File: config.mk
export PLATFORM = asap7
export DESIGN_NAME = shorted_cell_array_flat
export DESIGN_NICKNAME = d
export VERILOG_FILES = /design/src/rtl/shorted_cell_array_if.sv /design/src/rtl/shorted_cell_array.sv /design/src/flat_wrapper.sv
export SDC_FILE = /design/constraint.sdc
export NUM_CORES = 1
export LEC_CHECK = 0
export ABC_CLOCK_PERIOD_IN_PS = 286
export BUFFER_PORTS_ARGS = -buffer_cell BUFx2_ASAP7_75t_R
export CAP_MARGIN = 10
export CORE_ASPECT_RATIO = 0.75
export CORE_MARGIN = 1.2
export CORE_UTILIZATION = 54
export CORNER = WC
export CTS_BUF_LIST = BUFx16f_ASAP7_75t_R
export DETAILED_ROUTE_END_ITERATION = 7
export HOLD_SLACK_MARGIN = 10.0
export PLACE_DENSITY = 0.78
export REMOVE_ABC_BUFFERS = 1
export SLEW_MARGIN = 20
export SYNTH_ARGS = -nofsm -noshare
export SYNTH_HDL_FRONTEND = slang
export SYNTH_SLANG_ARGS = --single-unit
File: constraint.sdc
# times in ps, capacitances in fF
create_clock -name clk -period 286 [get_ports clk]
set_input_delay 28.6 -clock clk [delete_from_list [all_inputs] [get_ports clk]]
set_output_delay 28.6 -clock clk [all_outputs]
set_load 3 [all_outputs]
File: src/rtl/shorted_cell_array_if.sv
// Configuration request channel for shorted_cell_array: a valid/ready handshake carrying
// the target channel index and the requested coupling mode.
interface shorted_cell_array_if #(
    parameter int CH_W = 2
) ();
    logic            cfg_valid;
    logic            cfg_ready;
    logic [CH_W-1:0] cfg_ch;
    logic [1:0]      cfg_mode;

    modport master (output cfg_valid, output cfg_ch, output cfg_mode, input cfg_ready);
    modport slave  (input cfg_valid, input cfg_ch, input cfg_mode, output cfg_ready);
endinterface

File: src/rtl/shorted_cell_array.sv
// N_CH shorted ring-oscillator coupling cells.  The datapath is purely combinational; a
// clocked FSM switches each channel's mode through a bypass settle window.  A synchronised
// per-channel monitor flags phase lock.

module ro_buf_cell (
    input  logic a,
    output logic y
);
    assign y = a;
endmodule

module shorted_cell_array #(
    parameter int N_CH          = 4,
    parameter int SETTLE_CYCLES = 4,
    parameter int LOCK_CYCLES   = 16,
    parameter int CH_W          = (N_CH > 1) ? $clog2(N_CH) : 1,
    parameter int CNT_W         = $clog2(LOCK_CYCLES + 1)
) (
    input  logic                  clk,
    input  logic                  rst_n,
    input  logic [N_CH-1:0]       sin,
    input  logic [N_CH-1:0]       din,
    output logic [N_CH-1:0]       sout,
    output logic [N_CH-1:0]       dout,
    shorted_cell_array_if.slave   cfg,
    output logic [N_CH-1:0]       locked
);

    localparam int TW = (SETTLE_CYCLES > 1) ? $clog2(SETTLE_CYCLES) : 1;

    typedef enum logic [1:0] {IDLE, DRAIN, APPLY} state_t;
    typedef enum logic [1:0] {M_BYPASS, M_NAND, M_NOR, M_RSVD} mode_t;

    state_t          state_q, state_d;
    logic [TW-1:0]   timer_q;
    logic [CH_W-1:0] ch_q;
    mode_t           newmode_q;
    logic            in_range;
    logic            accept;
    logic            apply;
    logic [N_CH-1:0] sel_acc;
    logic [N_CH-1:0] sel_app;

    assign in_range = int'(cfg.cfg_ch) < N_CH;

    always_comb begin
        state_d       = state_q;
        cfg.cfg_ready = 1'b0;
        accept        = 1'b0;
        apply         = 1'b0;
        case (state_q)
            IDLE: begin
                cfg.cfg_ready = 1'b1;
                // Out-of-range requests are consumed by the handshake but start nothing.
                if (cfg.cfg_valid && in_range) begin
                    accept  = 1'b1;
                    state_d = DRAIN;
                end
            end
            DRAIN: begin
                if (timer_q == '0) begin
                    state_d = APPLY;
                end
            end
            APPLY: begin
                apply   = 1'b1;
                state_d = IDLE;
            end
            default: state_d = IDLE;
        endcase
    end

    always_ff @(posedge clk or negedge rst_n) begin
        if (!rst_n) begin
            state_q   <= IDLE;
            timer_q   <= '0;
            ch_q      <= '0;
            newmode_q <= M_BYPASS;
        end else begin
            state_q <= state_d;
            if (accept) begin
                ch_q      <= cfg.cfg_ch;
                newmode_q <= mode_t'(cfg.cfg_mode);
                timer_q   <= TW'(SETTLE_CYCLES - 1);
            end else if (state_q == DRAIN && timer_q != '0) begin
                timer_q <= timer_q - 1'b1;
            end
        end
    end

    always_comb begin
        sel_acc = '0;
        sel_app = '0;
        for (int unsigned i = 0; i < N_CH; i++) begin
            sel_acc[i] = accept && (cfg.cfg_ch == CH_W'(i));
            sel_app[i] = apply && (ch_q == CH_W'(i));
        end
    end

    for (genvar g = 0; g < N_CH; g++) begin : g_ch
        mode_t            mode_r;
        logic             s1, s2, d1, d2;
        logic [CNT_W-1:0] cnt;
        logic             lk;
        logic             coupled;
        logic             so_raw, do_raw;

        always_ff @(posedge clk or negedge rst_n) begin
            if (!rst_n) begin
                mode_r <= M_BYPASS;
            end else if (sel_acc[g]) begin
                mode_r <= M_BYPASS;
            end else if (sel_app[g]) begin
                mode_r <= newmode_q;
            end
        end

        always_ff @(posedge clk or negedge rst_n) begin
            if (!rst_n) begin
                s1 <= 1'b0;
                s2 <= 1'b0;
                d1 <= 1'b0;
                d2 <= 1'b0;
            end else begin
                s1 <= sin[g];
                s2 <= s1;
                d1 <= din[g];
                d2 <= d1;
            end
        end

        assign coupled = (mode_r == M_NAND) || (mode_r == M_NOR);

        // Lock asserts on the same edge the counter saturates.
        always_ff @(posedge clk or negedge rst_n) begin
            if (!rst_n) begin
                cnt <= '0;
                lk  <= 1'b0;
            end else if (!coupled || sel_app[g] || (s2 != d2)) begin
                cnt <= '0;
                lk  <= 1'b0;
            end else if (cnt != CNT_W'(LOCK_CYCLES)) begin
                cnt <= cnt + 1'b1;
                lk  <= (cnt == CNT_W'(LOCK_CYCLES - 1));
            end
        end

        assign locked[g] = lk;

        always_comb begin
            so_raw = ~sin[g];
            do_raw = ~din[g];
            case (mode_r)
                M_NAND: begin
                    so_raw = ~(sin[g] & din[g]);
                    do_raw = ~(sin[g] & din[g]);
                end
                M_NOR: begin
                    so_raw = ~(sin[g] | din[g]);
                    do_raw = ~(sin[g] | din[g]);
                end
                default: ;
            endcase
        end

        ro_buf_cell u_sbuf (.a(so_raw), .y(sout[g]));
        ro_buf_cell u_dbuf (.a(do_raw), .y(dout[g]));
    end

endmodule

File: src/flat_wrapper.sv
// flat-port wrapper written by rule: the top's interface ports become plain ports
module shorted_cell_array_flat 
#(
    parameter int N_CH          = 4,
    parameter int SETTLE_CYCLES = 4,
    parameter int LOCK_CYCLES   = 16,
    parameter int CH_W          = (N_CH > 1) ? $clog2(N_CH) : 1,
    parameter int CNT_W         = $clog2(LOCK_CYCLES + 1)
)
  (clk, rst_n, sin, din, sout, dout, locked, cfg_cfg_valid, cfg_cfg_ch, cfg_cfg_mode, cfg_cfg_ready);
  shorted_cell_array_if #(.CH_W(CH_W)) cfg_i ();
  input  logic clk;
  input  logic rst_n;
  input  logic [N_CH-1:0] sin;
  input  logic [N_CH-1:0] din;
  output logic [N_CH-1:0] sout;
  output logic [N_CH-1:0] dout;
  output logic [N_CH-1:0] locked;
  input wire logic [$bits(cfg_i.cfg_valid)-1:0] cfg_cfg_valid;
  input wire logic [$bits(cfg_i.cfg_ch)-1:0] cfg_cfg_ch;
  input wire logic [$bits(cfg_i.cfg_mode)-1:0] cfg_cfg_mode;
  output wire logic [$bits(cfg_i.cfg_ready)-1:0] cfg_cfg_ready;
  assign cfg_i.cfg_valid = cfg_cfg_valid;
  assign cfg_i.cfg_ch = cfg_cfg_ch;
  assign cfg_i.cfg_mode = cfg_cfg_mode;
  assign cfg_cfg_ready = cfg_i.cfg_ready;
  shorted_cell_array #(.N_CH(N_CH), .SETTLE_CYCLES(SETTLE_CYCLES), .LOCK_CYCLES(LOCK_CYCLES), .CH_W(CH_W), .CNT_W(CNT_W)) u_core (.clk(clk), .rst_n(rst_n), .sin(sin), .din(din), .sout(sout), .dout(dout), .cfg(cfg_i), .locked(locked));
endmodule
# Word-level counts from Yosys, hierarchy flattened
# Index checks and enable logic that the tools add are counted.
# totals
ff_bits,56
out_inout_bits,13
in_bits,15
mem_count,0
elab_cells,172
rom_bits,0
latchBits,0
mem_bits_rw,0
# op_classes
n_mux,41
n_div,0
bitwise,24
n_eq_ne,30
shift,0
mul,0
reduce_logical,40
order_cmp,0
n_addsub,5
# op_table
cell,count
2-to-1 mux 5 bit,8
2-to-1 mux 2 bit,12
adder 5 x 1 -> 5 bit (second input constant),4
equality test 5 x 4 -> 1 bit (second input constant),4
!= test 5 bit (second input constant),4
nonzero test 2 bit,10
equality test 2 bit (second input constant),9
inverter 1 bit,16
case mux 1 bit (2 select lines),8
equality test 2 x 1 -> 1 bit (second input constant),7
logical OR 1 bit,12
2-to-1 mux 1 bit,12
logical AND 1 bit,9
logical NOT 2 bit,4
bitwise AND 1 bit,4
logical NOT 1 bit,4
!= test 1 bit,4
bitwise OR 1 bit,4
case mux 2 bit (2 select lines),1
!= test 2 x 1 -> 1 bit (second input constant),1
!= test 2 bit (second input constant),1
AND reduction 2 bit,1
subtractor 2 x 1 -> 2 bit (second input constant),1

# Depth between registers and ports, before layout
# Gate-level depths: netlist of run 1.
# logic_depth
depth_word,6
mapped_depth,5
depth_no_buf,3

# Cells and area by module
# Synthesis of run 1 repeated with hierarchy kept, for this count alone.
# unflattened
hier_cells,256
area_unflattened_um2,41.334
# modules_own_cells
mod,n_inst,seq_area_each_um2,cells_per_inst,area_each_um2
shorted_cell_array,1,21.228,248,40.751
ro_buf_cell,8,0.000,1,0.073

# Worst setup path before layout of run 1
# OpenSTA, ideal clock, no wires.
# synth_path
path_kind,register to register
startpoint,reg u_core.ch_q[0]
endpoint,reg u_core.g_ch[0].cnt[4]
setup_time_ps,10.6
required_time_ps,275.4
synth_period_minus_slack_ps,327.3
arrival_ps,316.8
path_stages_with_launch,5
path_slack_ps,-41.3
n_path_buf,1
path_cell_list,DFFASRHQNx1 INVx2 OR4x2 OA211x2 BUFx6f
# synth_via
elab_chain_cells,5
word_cells_on_any_way,6
classes_between,mux (1); reduce/logical (5)
# synth_lines
element,line,source
from (decl),shorted_cell_array.sv:36,logic [CH_W-1:0] ch_q;
from (signal assigned),shorted_cell_array.sv:82,ch_q <= cfg.cfg_ch;
logical NOT 2 bit (*),shorted_cell_array.sv:96,sel_app[i] = apply && (ch_q == CH_W'(i));
logical AND 1 bit (*),shorted_cell_array.sv:96,
logical OR 1 bit (*) (2 in a row),shorted_cell_array.sv:139,end else if (!coupled || sel_app[g] || (s2 != d2)) begin
2-to-1 mux 5 bit / nonzero test 2 bit (equally long branches),-,
to (signal assigned),shorted_cell_array.sv:143,cnt <= cnt + 1'b1;
to (decl),shorted_cell_array.sv:103,logic [CNT_W-1:0] cnt;
# Mark *: on every way between the ends. The rest lies on a longest branch, timed or not.
# A chain may end at the register's enable or synchronous reset.

# Worst setup path in the final report of run 1
# layout_path
startpoint,reg u_core.state_q[0]
endpoint,reg u_core.g_ch[0].cnt[0]
# layout_via
elab_chain_cells,6
word_cells_on_any_way,7
classes_between,eq/ne (1); mux (2); reduce/logical (4)
# layout_lines
element,line,source
from (decl),shorted_cell_array.sv:34,"state_t state_q, state_d;"
from (signal assigned),shorted_cell_array.sv:80,state_q <= state_d;
equality test 2 bit (*),shorted_cell_array.sv:51,case (state_q)
2-to-1 mux 1 bit (*),shorted_cell_array.sv:51,
logical AND 1 bit (*),shorted_cell_array.sv:96,
logical OR 1 bit (*) (2 in a row),shorted_cell_array.sv:139,
2-to-1 mux 5 bit / nonzero test 2 bit (equally long branches),-,
# Marks and branches as above.

==> metrics, run 1 <==
run status finished with violations; failing checks setup timing; final cycle utilization of the critical path 1.091; # setup viols final 40; Critical Path Source u_core.state_q[0]; remaining antenna violation count after routing 0; DIE WIDTH 12.50 µm; DR vias 2795; worst r2r src u_core.state_q[0]; clk_skew 4.834 ps; kind of cell adding the most delay to the critical path flip-flops; top cell type's share of synthesized area 0.5139; Clock Sinks 56; Reg2Reg Setup Slack -26 ps; Buf/Inv on CP 2; Setup WS post-layout -26.15 ps; max cap viols 0; Mean Syn Cell Area 0.1646 µm²; input/output buffers 27; Yosys reg bits 56; Worst path depth 4; crit path to u_core.g_ch[0].cnt[0]; HP Start sin[0]; DRT iter0 DRCs 40; worst reg2reg endpoint u_core.g_ch[0].cnt[0]; Placed Cells incl. Taps 399; GRT overflow 0; Critical Path RT 312 ps; Setup CP Type register to register; Chip Height 9.974 µm; clock slew at reported path FFs 19 ps; CP max-delay cell DFFASRHQNx1; area of the multi-input gates 16.96 µm²; fin crit period 312.1 ps; YS warnings 1; sequential fraction of the synthesis area 0.5139; total track usage 0.07215; Sequential Area 21.23 µm²; Clk pwr share 0.212; Sw Ratio 0.3472; f_max 3204 MHz; # rows 27; Max stage delay on crit path 123 ps; Arr. time, crit path 338 ps; Synth Cell Area 41.31 µm²; Leak 552.0 nW; P_int 487.1 µW; Finished Cell Area 53.35 µm²; logic gate share of total power 0.476; WL final 717 µm; buffer depth of the longest clock path 2; vias in the first global route 2616; core area 73.22 µm²; top post-synthesis cells by area DFFASRHQNx1 51%, AND4x1 3.2%, XOR2x2 3.1%; NetSw 259.4 µW; initial core utilization 0.5641; Fin Hold WS 11.38 ps; hold crit path type input port to register; # IOs 28; WL/cell 1.644 µm; largest net degree at the start of global routing 46; FILL cells 340; share of post-route cells with drive strength above 1 0.4319; Final Wtd Congestion 0.5084; RSZ-0062 raised after global routing yes; DR DRC count 0; R2R cell count 4; worst-margin pin slew 112.3 ps; Synth area leader DFFASRHQNx1; sequential fraction of design power 0.311; CP Max Fanout 6; relative slew slack 0.6489; Post-Synthesis Cells 251; Area after DPL 47.78 µm²; crit path launch type register; Final Total Pwr 747.0 µW; Die Footprint 124.7 µm²; fin cells 436; P per Cell Area 14000 nW/µm²; HPWL after DPL 509.8 µm; NumNets Final 396; worst vdd ir 0.007772 V; Cell Chain, Critical Path INVx4 -> OR4x2 -> BUFx6f -> AND4x2; Skew-Pair Late Insertion Delay 58 ps; Hold Violations, Final 0; Setup TNS -723.5 ps; CTS tree built; first-pass GRT wire length 1175 µm; crit end category register; Slew Limit Fails 0; CTS Root Cell BUFx16f; Pre-antenna DRT Iters 4; area delta synth->final 29.16%; ANT cells 0; TritonCTS Buffers 5; Via density 6.411; Synth cell types 33; # H-tree levels 2
layer usage:
metal | vias to the layer above | GRT usage | routed length (µm)
M7 | - | 0 | 0
M6 | 0 | 0 | 0
M5 | 0 | 0.01375 | 14
M4 | 18 | 0.02673 | 87
M3 | 167 | 0.1415 | 351
M2 | 1540 | 0.1706 | 263
M1 | 1070 | - | -
cell type report:
type	instances	share of cell area
inverter	24	0.02323
timing repair buffer	93	0.1517
tap	54	0.02952
clock buffer	5	0.03006
multi-input combinational	144	0.3178
clock inverter	3	0.002733
sequential	56	0.3979
tie	56	0.04591
timing repair inverter	1	0.001093
cell families (layout without fill, tap and decap cells):
group,after synthesis,count (layout),synth area share
other,1,56,0.001059
XOR/XNOR,12,12,0.04659
buffers and inverters,50,126,0.08930
flip-flops,56,56,0.5139
AND/OR/NAND/NOR,78,78,0.1903
AO/OA/AOI/OAI,54,54,0.1588
cell usage in the layout, fill, tap and decap left out, drive strengths merged:
cell and count:
OA211 8, XOR2 8, DFFASRHQN 56, AOI211 6, XNOR2 4, BUF 98, OAI21 10, NAND2 8
OR3 4, AND3 9, OA22 1, AND2 14, OA21 12, AO21 5, AND4 16, AOI221 2
TIEHI 56, INV 28, AOI21 9, AND5 9, NAND3 4, NOR2 6, OR4 8, AOI22 1
cells in the mapped netlist:
master / instances
INVx2: 2
BUFx3: 4
BUFx2: 16
AND4x2: 3
NAND3x1: 4
TIEHIx1: 1
AND3x2: 1
BUFx12f: 1
AO21x1: 5
OA22x2: 1
INVx5: 1
XNOR2x2: 4
INVx1: 20
OA211x2: 8
AND4x1: 13
NOR2x1: 6
DFFASRHQNx1: 56
OAI21x1: 10
XOR2x2: 8
AND2x2: 14
OR4x2: 5
AOI221x1: 2
OR4x1: 3
AOI211x1: 6
AOI22x1: 1
OR3x1: 4
AND3x1: 8
BUFx6f: 5
AND5x1: 9
AOI21x1: 9
NAND2x1: 8
INVx4: 1
OA21x2: 12
state kept, by name, indices dropped and copies added (netlist names):
name	flops
u_core.g_ch.mode_r	8
u_core.g_ch.d1	4
u_core.newmode_q	2
u_core.g_ch.lk	4
u_core.state_q	2
u_core.g_ch.cnt	20
u_core.timer_q	2
u_core.g_ch.s2	4
u_core.g_ch.d2	4
u_core.g_ch.s1	4
u_core.ch_q	2
what timing repair did:
| action | 4_1_cts | 5_1_grt |
|---|---|---|
| cloned | 0 | 1 |
| setup buffers | 11 | 2 |
| pin swaps | 15 | 8 |
| endpoints found under the setup margin | 40 | 47 |
| hold buffers | 14 | 1 |
| resized for setup | 38 | 10 |
| hold endpoints to repair | 21 | 1 |
power by group through the flow:
stage                     clock network (mW)  registers, mW  logic, mW
after floorplan                            0          0.257      0.162
after global placement                     0          0.234      0.277
after detailed placement                   0          0.235      0.282
after CTS                              0.160          0.232      0.341
after global routing                   0.166          0.235      0.373
final                                  0.158          0.233      0.356
worst min-delay path by stage:
stage	to	slack, ps	cells after the start
5_1_grt	u_core.g_ch[0].s1	10	2
6_report	u_core.g_ch[0].s1	11	2
2_1_floorplan	u_core.ch_q[0]	0.4	0
3_5_place_dp	u_core.g_ch[2].d2	42	1
4_1_cts	u_core.g_ch[1].mode_r[0]	11	2
3_3_place_gp	u_core.g_ch[2].s2	42	1
metrics by stage:
step | setup WS [ps] | utilization
floorplan | -52.68 | -
global placement | -8.891 | 0.6525
detailed placement | -14.72 | 0.6525
CTS | -24.30 | 0.7198
global route | -32.71 | 0.7286
finish | -26.15 | 0.7286
worst reg2reg max path, stage delays in order (launching register included):
cell and delay (ps):
DFFASRHQNx1 123, INVx4 30, OR4x2 46, BUFx6f 33, AND4x2 50
(Power assumes the default switching activity.)
==> run 2: changes to the inputs <==
--- a/config.mk
+++ b/config.mk
@@ -8,14 +8,17 @@
 export ABC_CLOCK_PERIOD_IN_PS = 286
 export BUFFER_PORTS_ARGS = -buffer_cell BUFx2_ASAP7_75t_R
 export CAP_MARGIN = 10
+export CELL_PAD_IN_SITES_DETAIL_PLACEMENT = 0
+export CELL_PAD_IN_SITES_GLOBAL_PLACEMENT = 1
 export CORE_ASPECT_RATIO = 0.75
 export CORE_MARGIN = 1.2
-export CORE_UTILIZATION = 54
+export CORE_UTILIZATION = 45
 export CORNER = WC
 export CTS_BUF_LIST = BUFx16f_ASAP7_75t_R
+export CTS_CLUSTER_SIZE = 16
 export DETAILED_ROUTE_END_ITERATION = 7
 export HOLD_SLACK_MARGIN = 10.0
-export PLACE_DENSITY = 0.78
+export PLACE_DENSITY_LB_ADDON = 0.1
 export REMOVE_ABC_BUFFERS = 1
 export SLEW_MARGIN = 20
 export SYNTH_ARGS = -nofsm -noshare
==> run 2 against run 1 <==
The flow still finishes with violations (setup timing). Cell area up 0.63%. Cell count increased by 1.1%. Register-to-register slack gained 8 ps. Wire length fell by 2.8%. Critical endpoint is now dout[3]. Highest routed layer unchanged.
==> metrics, run 2 (same netlist as run 1, synthesis figures left out) <==
Detail Route M4 WL 57 µm (-34%); first-pass GRT wire length 1171 µm (-0.34%); area of the multi-input gates 16.99 µm² (+0.17%); Place WS -19.51 ps (-4.788 ps); DR vias 2757 (-1.4%); final cycle utilization of the critical path 1.076 (-0.01508); Setup CP Type register to output pin; Via density 6.252 (-2.5%); Setup WS post-layout -21.83 ps (+4.314 ps); crit end category output pin; Die Footprint 144.0 µm² (+16%); commonest non-fill, non-tap cell in the layout BUFx2; initial core utilization 0.4629 (-0.1012); RSZ-0062 raised after global routing yes; Pre-antenna DRT Iters 4 (unchanged); Critical Path RT 257 ps (-55 ps); Leak 562.8 nW (+1.9%); Layout Utilization 0.6016 (-0.1270); worst-margin pin slew 118.2 ps (+5.872 ps); worst vdd ir 0.008495 V (+9.3%); Final Wtd Congestion 0.5332 (+4.9%); total track usage 0.06313 (-0.009018); FILL cells 485 (+43%); run status finished with violations; Chip Height 10.70 µm (+7.2%); crit path launch type register; clk_skew 3.557 ps (-1.277 ps); Finished Cell Area 53.68 µm² (+0.63%); largest reg by FF count u_core.g_ch.cnt; failing checks setup timing; DR DRC count 0 (unchanged); CTS Root Cell BUFx16f; Clock Sinks 56 (unchanged); clock slew at reported path FFs 19 ps (about the same); input/output buffers 27 (unchanged); DR WL M3 329 µm (-6.3%); HPWL after DPL 502.3 µm (-1.5%); CP max-delay cell DFFASRHQNx1; buffer depth of the longest clock path 2 (unchanged); fin cells 441 (+1.1%); DIE WIDTH 13.46 µm (+7.7%); worst r2r src u_core.state_q[0]; P per Cell Area 13830 nW/µm² (-1.2%); Cell Chain, Critical Path INVx2 -> OA21x2 -> AOI21x1 -> BUFx3; Setup TNS -440.0 ps (+283.6 ps); Slew Limit Fails 0 (unchanged); CTS tree built; # IOs 28 (unchanged); Critical Path Source u_core.g_ch[3].mode_r[1]; WL final 697 µm (-2.8%); Skew-Pair Late Insertion Delay 57 ps (about the same); wl on M2 294 µm (+12%); Hold Violations, Final 0 (unchanged); CP Max Fanout 4 (-2); # H-tree levels 2 (unchanged); f_max 3249 MHz (+1.4%); GRT overflow 0 (unchanged); vias in the first global route 2595 (-0.80%); # rows 30 (+11%); largest net degree at the start of global routing 22 (-52%); # setup viols final 40 (unchanged); remaining antenna violation count after routing 0 (unchanged); Area after DPL 47.91 µm² (+0.27%); NumNets Final 395 (-0.25%); relative slew slack 0.6306 (-0.01835); Max stage delay on crit path 108 ps (-15 ps); commonest cells after routing, fill and taps aside 64 x BUFx2, 56 x DFFASRHQNx1, 56 x TIEHIx1, 20 x INVx1, 19 x BUFx6f; ANT cells 0 (unchanged); WL/cell 1.580 µm (-3.9%); core area 89.23 µm² (+22%); Placed Cells incl. Taps 405 (+1.5%); TritonCTS Buffers 5 (unchanged); max cap viols 0 (unchanged); hold crit path type input port to async pin; Sequential Area 21.23 µm² (unchanged); area delta synth->final 29.97%; Top Registers u_core.g_ch.cnt: 20 flops, u_core.g_ch.mode_r: 8 flops; Arr. time, crit path 279 ps (-59 ps); share of post-route cells with drive strength above 1 0.4357 (+0.003758); DRT iter0 DRCs 66 (+65%); fin crit period 307.8 ps (-4.314 ps); max FFs per register 20 (unchanged)
-- run 2: worst paths after layout --
path	to	slack (ps)	cells after the start
max	dout[3]	-22	4
min	u_core.g_ch[2].cnt[0]	7	2
max reg2reg	u_core.g_ch[0].cnt[0]	-18	5
min reg2reg	u_core.g_ch[1].s2	67	1
max in group asynchronous	u_core.g_ch[1].cnt[4]	171	3
min in group clk	u_core.g_ch[1].mode_r[0]	11	2
-- run 2: routing by layer --
| layer | vias up | part of all wire | track usage |
|---|---|---|---|
| M7 | - | 0 | 0 |
| M6 | 0 | 0 | 0 |
| M5 | 0 | 0.022 | 0.01638 |
| M4 | 16 | 0.082 | 0.02239 |
| M3 | 118 | 0.47 | 0.1213 |
| M2 | 1555 | 0.42 | 0.1489 |
| M1 | 1068 | - | - |
-- run 2: through the flow --
stage          power (mW)  hold WS, ps
6_report           0.7425        6.502
5_1_grt            0.7716        12.11
4_1_cts            0.7240        10.81
3_5_place_dp       0.5099        43.79
3_3_place_gp       0.5068        42.88
2_1_floorplan      0.4194       0.3522
-- run 2: final cells by class --
type,instances,share of cell area
repair buffers,92,0.1532
tie cells,56,0.04563
inverters,24,0.02281
multi-input cells,144,0.3164
clock buffers,5,0.02988
clock inverters,3,0.003259
repair inverters,1,0.0008148
flip-flops and latches,56,0.3954
well taps,60,0.03259
-- run 2: critical path, delay by kind of cell (launching register included) --
family | cells | cell delay, ps
DFF | 1 | 108
buffers and inverters | 2 | 62
AOI/OAI and AO/OA | 2 | 52
-- run 2: repair_timing --
item,CTS,global route
pin swaps,15,8
cloned,0,1
endpoints found under the hold margin,25,0
hold buffers,13,0
endpoints found under the setup margin,31,44
setup buffers,11,4
gates resized for setup,37,11
-- run 2: where the power goes --
group          switching [mW]  internal (mW)  total, mW
sequential             0.0317          0.194      0.226
combinational           0.158          0.198      0.356
clock                  0.0640         0.0968      0.161
total                   0.254          0.488      0.742
==> run 3: changes to the inputs <==
--- a/config.mk
+++ b/config.mk
@@ -5,6 +5,7 @@
 export SDC_FILE = /design/constraint.sdc
 export NUM_CORES = 1
 export LEC_CHECK = 0
+export ABC_AREA = 1
 export ABC_CLOCK_PERIOD_IN_PS = 286
 export BUFFER_PORTS_ARGS = -buffer_cell BUFx2_ASAP7_75t_R
 export CAP_MARGIN = 10
@@ -12,7 +13,7 @@
 export CELL_PAD_IN_SITES_GLOBAL_PLACEMENT = 1
 export CORE_ASPECT_RATIO = 0.75
 export CORE_MARGIN = 1.2
-export CORE_UTILIZATION = 45
+export CORE_UTILIZATION = 44
 export CORNER = WC
 export CTS_BUF_LIST = BUFx16f_ASAP7_75t_R
 export CTS_CLUSTER_SIZE = 16
==> run 3 against run 2 <==
The flow still finishes with violations (setup timing). Power increased by 2.0%. Largest power group unchanged. Largest cell class unchanged. Clock skew decreased by 0.40 ps. Die area increased by 6.4%. Maximum frequency decreased by 13%. Clock power about the same. Critical path depth increased by 1. Non-clock buffer count decreased by 7. Core utilization decreased by 1.5 points. First-iteration DRC count decreased by 39%. Synthesized cell count increased by 16%.
==> metrics, run 3 <==
Setup WS post-layout -68.81 ps (-46.98 ps); Top Registers u_core.g_ch.cnt: 20 flops, u_core.g_ch.mode_r: 8 flops; M3 Use GR 0.1068 (-0.01454); worst-margin pin slew 144.6 ps (+26.38 ps); Placed Cells incl. Taps 450 (+11%); CP Max Fanout 3 (-1); RSZ-0062 raised after global routing yes; # setup viols final 42 (+5.0%); Setup CP Type register to output pin; P per Cell Area 13480 nW/µm² (-2.6%); worst vdd ir 0.004596 V (-46%); total track usage 0.05653 (-0.006605); clk_skew 3.153 ps (-0.4042 ps); area delta synth->final 28.84%; M2 global-route usage 0.1356 (-0.01332); sequential fraction of the synthesis area 0.4866 (-0.02731); grt peak-use layer M2; share of post-route cells with drive strength above 1 0.3514 (-0.08428); HPWL after DPL 509.9 µm (+1.5%); kind of cell adding the most delay to the critical path flip-flops; max FFs per register 20 (unchanged); Buf/Inv on CP 2 (unchanged); Slew Limit Fails 0 (unchanged); Place WS -30.42 ps (-10.91 ps); Synth cell types 27 (-18%); most frequent cell after synthesis DFFASRHQNx1; Finished Cell Area 56.21 µm² (+4.7%); Clock Sinks 56 (unchanged); clock slew at reported path FFs 17 ps (about the same); CTS tree built; ANT cells 0 (unchanged); WL/cell 1.354 µm (-14%); Die Footprint 153.2 µm² (+6.4%); core area 95.82 µm² (+7.4%); Synth area leader DFFASRHQNx1; fin crit period 354.8 ps (+46.98 ps); # H-tree levels 2 (unchanged); failing checks setup timing; Mean Syn Cell Area 0.1504 µm² (-8.6%); Fin Hold WS 13.98 ps (+7.480 ps); Max stage delay on crit path 101 ps (-7 ps); Setup TNS -1332 ps (-892.1 ps); main flop type after synthesis DFFASRHQNx1; buffer depth of the longest clock path 2 (unchanged); Hold Violations, Final 0 (unchanged); Leak 566.7 nW (+0.69%); largest net degree at the start of global routing 30 (+36%); most frequent cells after synthesis 56 x DFFASRHQNx1, 47 x INVx1, 35 x NAND2x1; Chip Height 11.02 µm (+3.0%); crit end category output pin; GRT overflow 0 (unchanged); Post-Synthesis Cells 290 (+16%); DR DRC count 0 (unchanged); vias in the first global route 2522 (-2.8%); largest reg by FF count u_core.g_ch.cnt; f_max 2818 MHz (-13%); crit path launch type register; # IOs 28 (unchanged); Synth Cell Area 43.62 µm² (+5.6%); NumNets Final 438 (+11%); TritonCTS Buffers 5 (unchanged); top cell type's share of synthesized area 0.4866 (-0.02731); commonest non-fill, non-tap cell in the layout BUFx2; DR vias 2744 (-0.47%); relative slew slack 0.5481 (-0.08243); Layout Utilization 0.5866 (-0.01506); input/output buffers 27 (unchanged); Pre-antenna DRT Iters 3 (-1); Area after DPL 51.22 µm² (+6.9%); Final Wtd Congestion 0.5350 (+0.34%); DIE WIDTH 13.90 µm (+3.2%); M4 usage 0.02076 (-0.001629); commonest cells after routing, fill and taps aside 62 x BUFx2, 56 x DFFASRHQNx1, 56 x TIEHIx1, 47 x INVx1, 29 x NAND2x1; Via density 5.646 (-9.7%); Synth async-reset ratio 1.000 (unchanged); remaining antenna violation count after routing 0 (unchanged); Final Total Pwr 757.4 µW (+2.0%); Critical Path RT 257 ps (about the same); Skew-Pair Late Insertion Delay 57 ps (about the same); hold crit path type input port to async pin; WL final 658 µm (-5.6%); FILL cells 520 (+7.2%); # rows 31 (+3.3%); CTS Root Cell BUFx16f; YS warnings 1 (unchanged); top post-synthesis cells by area DFFASRHQNx1 49%, NAND2x1 7.0%, NOR2x1 5.6%; Cell Chain, Critical Path INVx1 -> NAND2x1 -> OA21x2 -> OAI22x1 -> BUFx3; Yosys reg bits 56 (unchanged); final cycle utilization of the critical path 1.241 (+0.1643); DRT iter0 DRCs 40 (-39%); max cap viols 0 (unchanged); CP max-delay cell DFFASRHQNx1; fin cells 486 (+10%); run status finished with violations; first-pass GRT wire length 1136 µm (-3.0%); initial core utilization 0.4553 (-0.007645); Arr. time, crit path 326 ps (+47 ps)
==> run 3: cell count changes in the layout (fill, tap and decap cells not counted), sizes merged, moves of 9 or more <==
| cell | delta |
|---|---|
| AND4 | -16 |
| AND5 | -9 |
| INV | +26 |
| NAND2 | +34 |
| NOR2 | +24 |
==> run 3: final timing paths <==
kind	startpoint	end	slack [ps]	cells after the start
max in group asynchronous	rst_n	u_core.g_ch[0].d2	169	3
setup / recovery	u_core.g_ch[3].mode_r[0]	sout[3]	-69	5
hold reg to reg	u_core.g_ch[0].s1	u_core.g_ch[0].s2	65	1
setup reg to reg	u_core.state_q[0]	u_core.g_ch[3].mode_r[0]	-35	6
hold / removal	rst_n	u_core.g_ch[3].cnt[4]	14	2
min in group clk	cfg_cfg_ch[0]	u_core.ch_q[0]	17	2
==> run 3: logic make-up (layout without fill, tap and decap cells) <==
| group | Yosys count | count (layout) | share of synthesized area |
|---|---|---|---|
| flip-flops | 56 | 56 | 0.4866 |
| XOR/XNOR | 13 | 13 | 0.04779 |
| AND/OR/NAND/NOR | 109 | 109 | 0.2637 |
| AO/OA/AOI/OAI | 46 | 46 | 0.1210 |
| buffers and inverters | 65 | 144 | 0.07988 |
| other | 1 | 56 | 0.001003 |
==> run 3: cell type report <==
type                    count  area, µm²  share of cell area
well taps                  62      1.808             0.03217
clock inverters             3     0.1458            0.002594
clock buffers               5      1.604             0.02853
multi-input cells         168      19.51              0.3471
tie cells                  56      2.449             0.04358
repair buffers             85      7.115              0.1266
inverters                  51      2.347             0.04176
flip-flops and latches     56      21.23              0.3777
==> run 3: power breakdown <==
group	switching (mW)	internal, mW	total, mW
clock network	0.0631	0.0961	0.159
logic	0.204	0.174	0.378
registers	0.0360	0.184	0.220
total	0.303	0.454	0.757
==> run 3: layer usage <==
| layer | wire length (µm) | part of all wire | up-vias |
|---|---|---|---|
| M1 | - | - | 1092 |
| M2 | 288 | 0.44 | 1550 |
| M3 | 313 | 0.48 | 82 |
| M4 | 40 | 0.061 | 20 |
| M5 | 15 | 0.023 | 0 |
| M6 | 0 | 0 | 0 |
| M7 | 0 | 0 | - |
==> run 3: what timing repair did <==
action,4_1_cts,5_1_grt
endpoints found under the hold margin,37,0
pin swaps,29,12
gates resized for setup,27,7
hold buffers,19,0
setup buffers,4,6
endpoints found under the setup margin,45,45
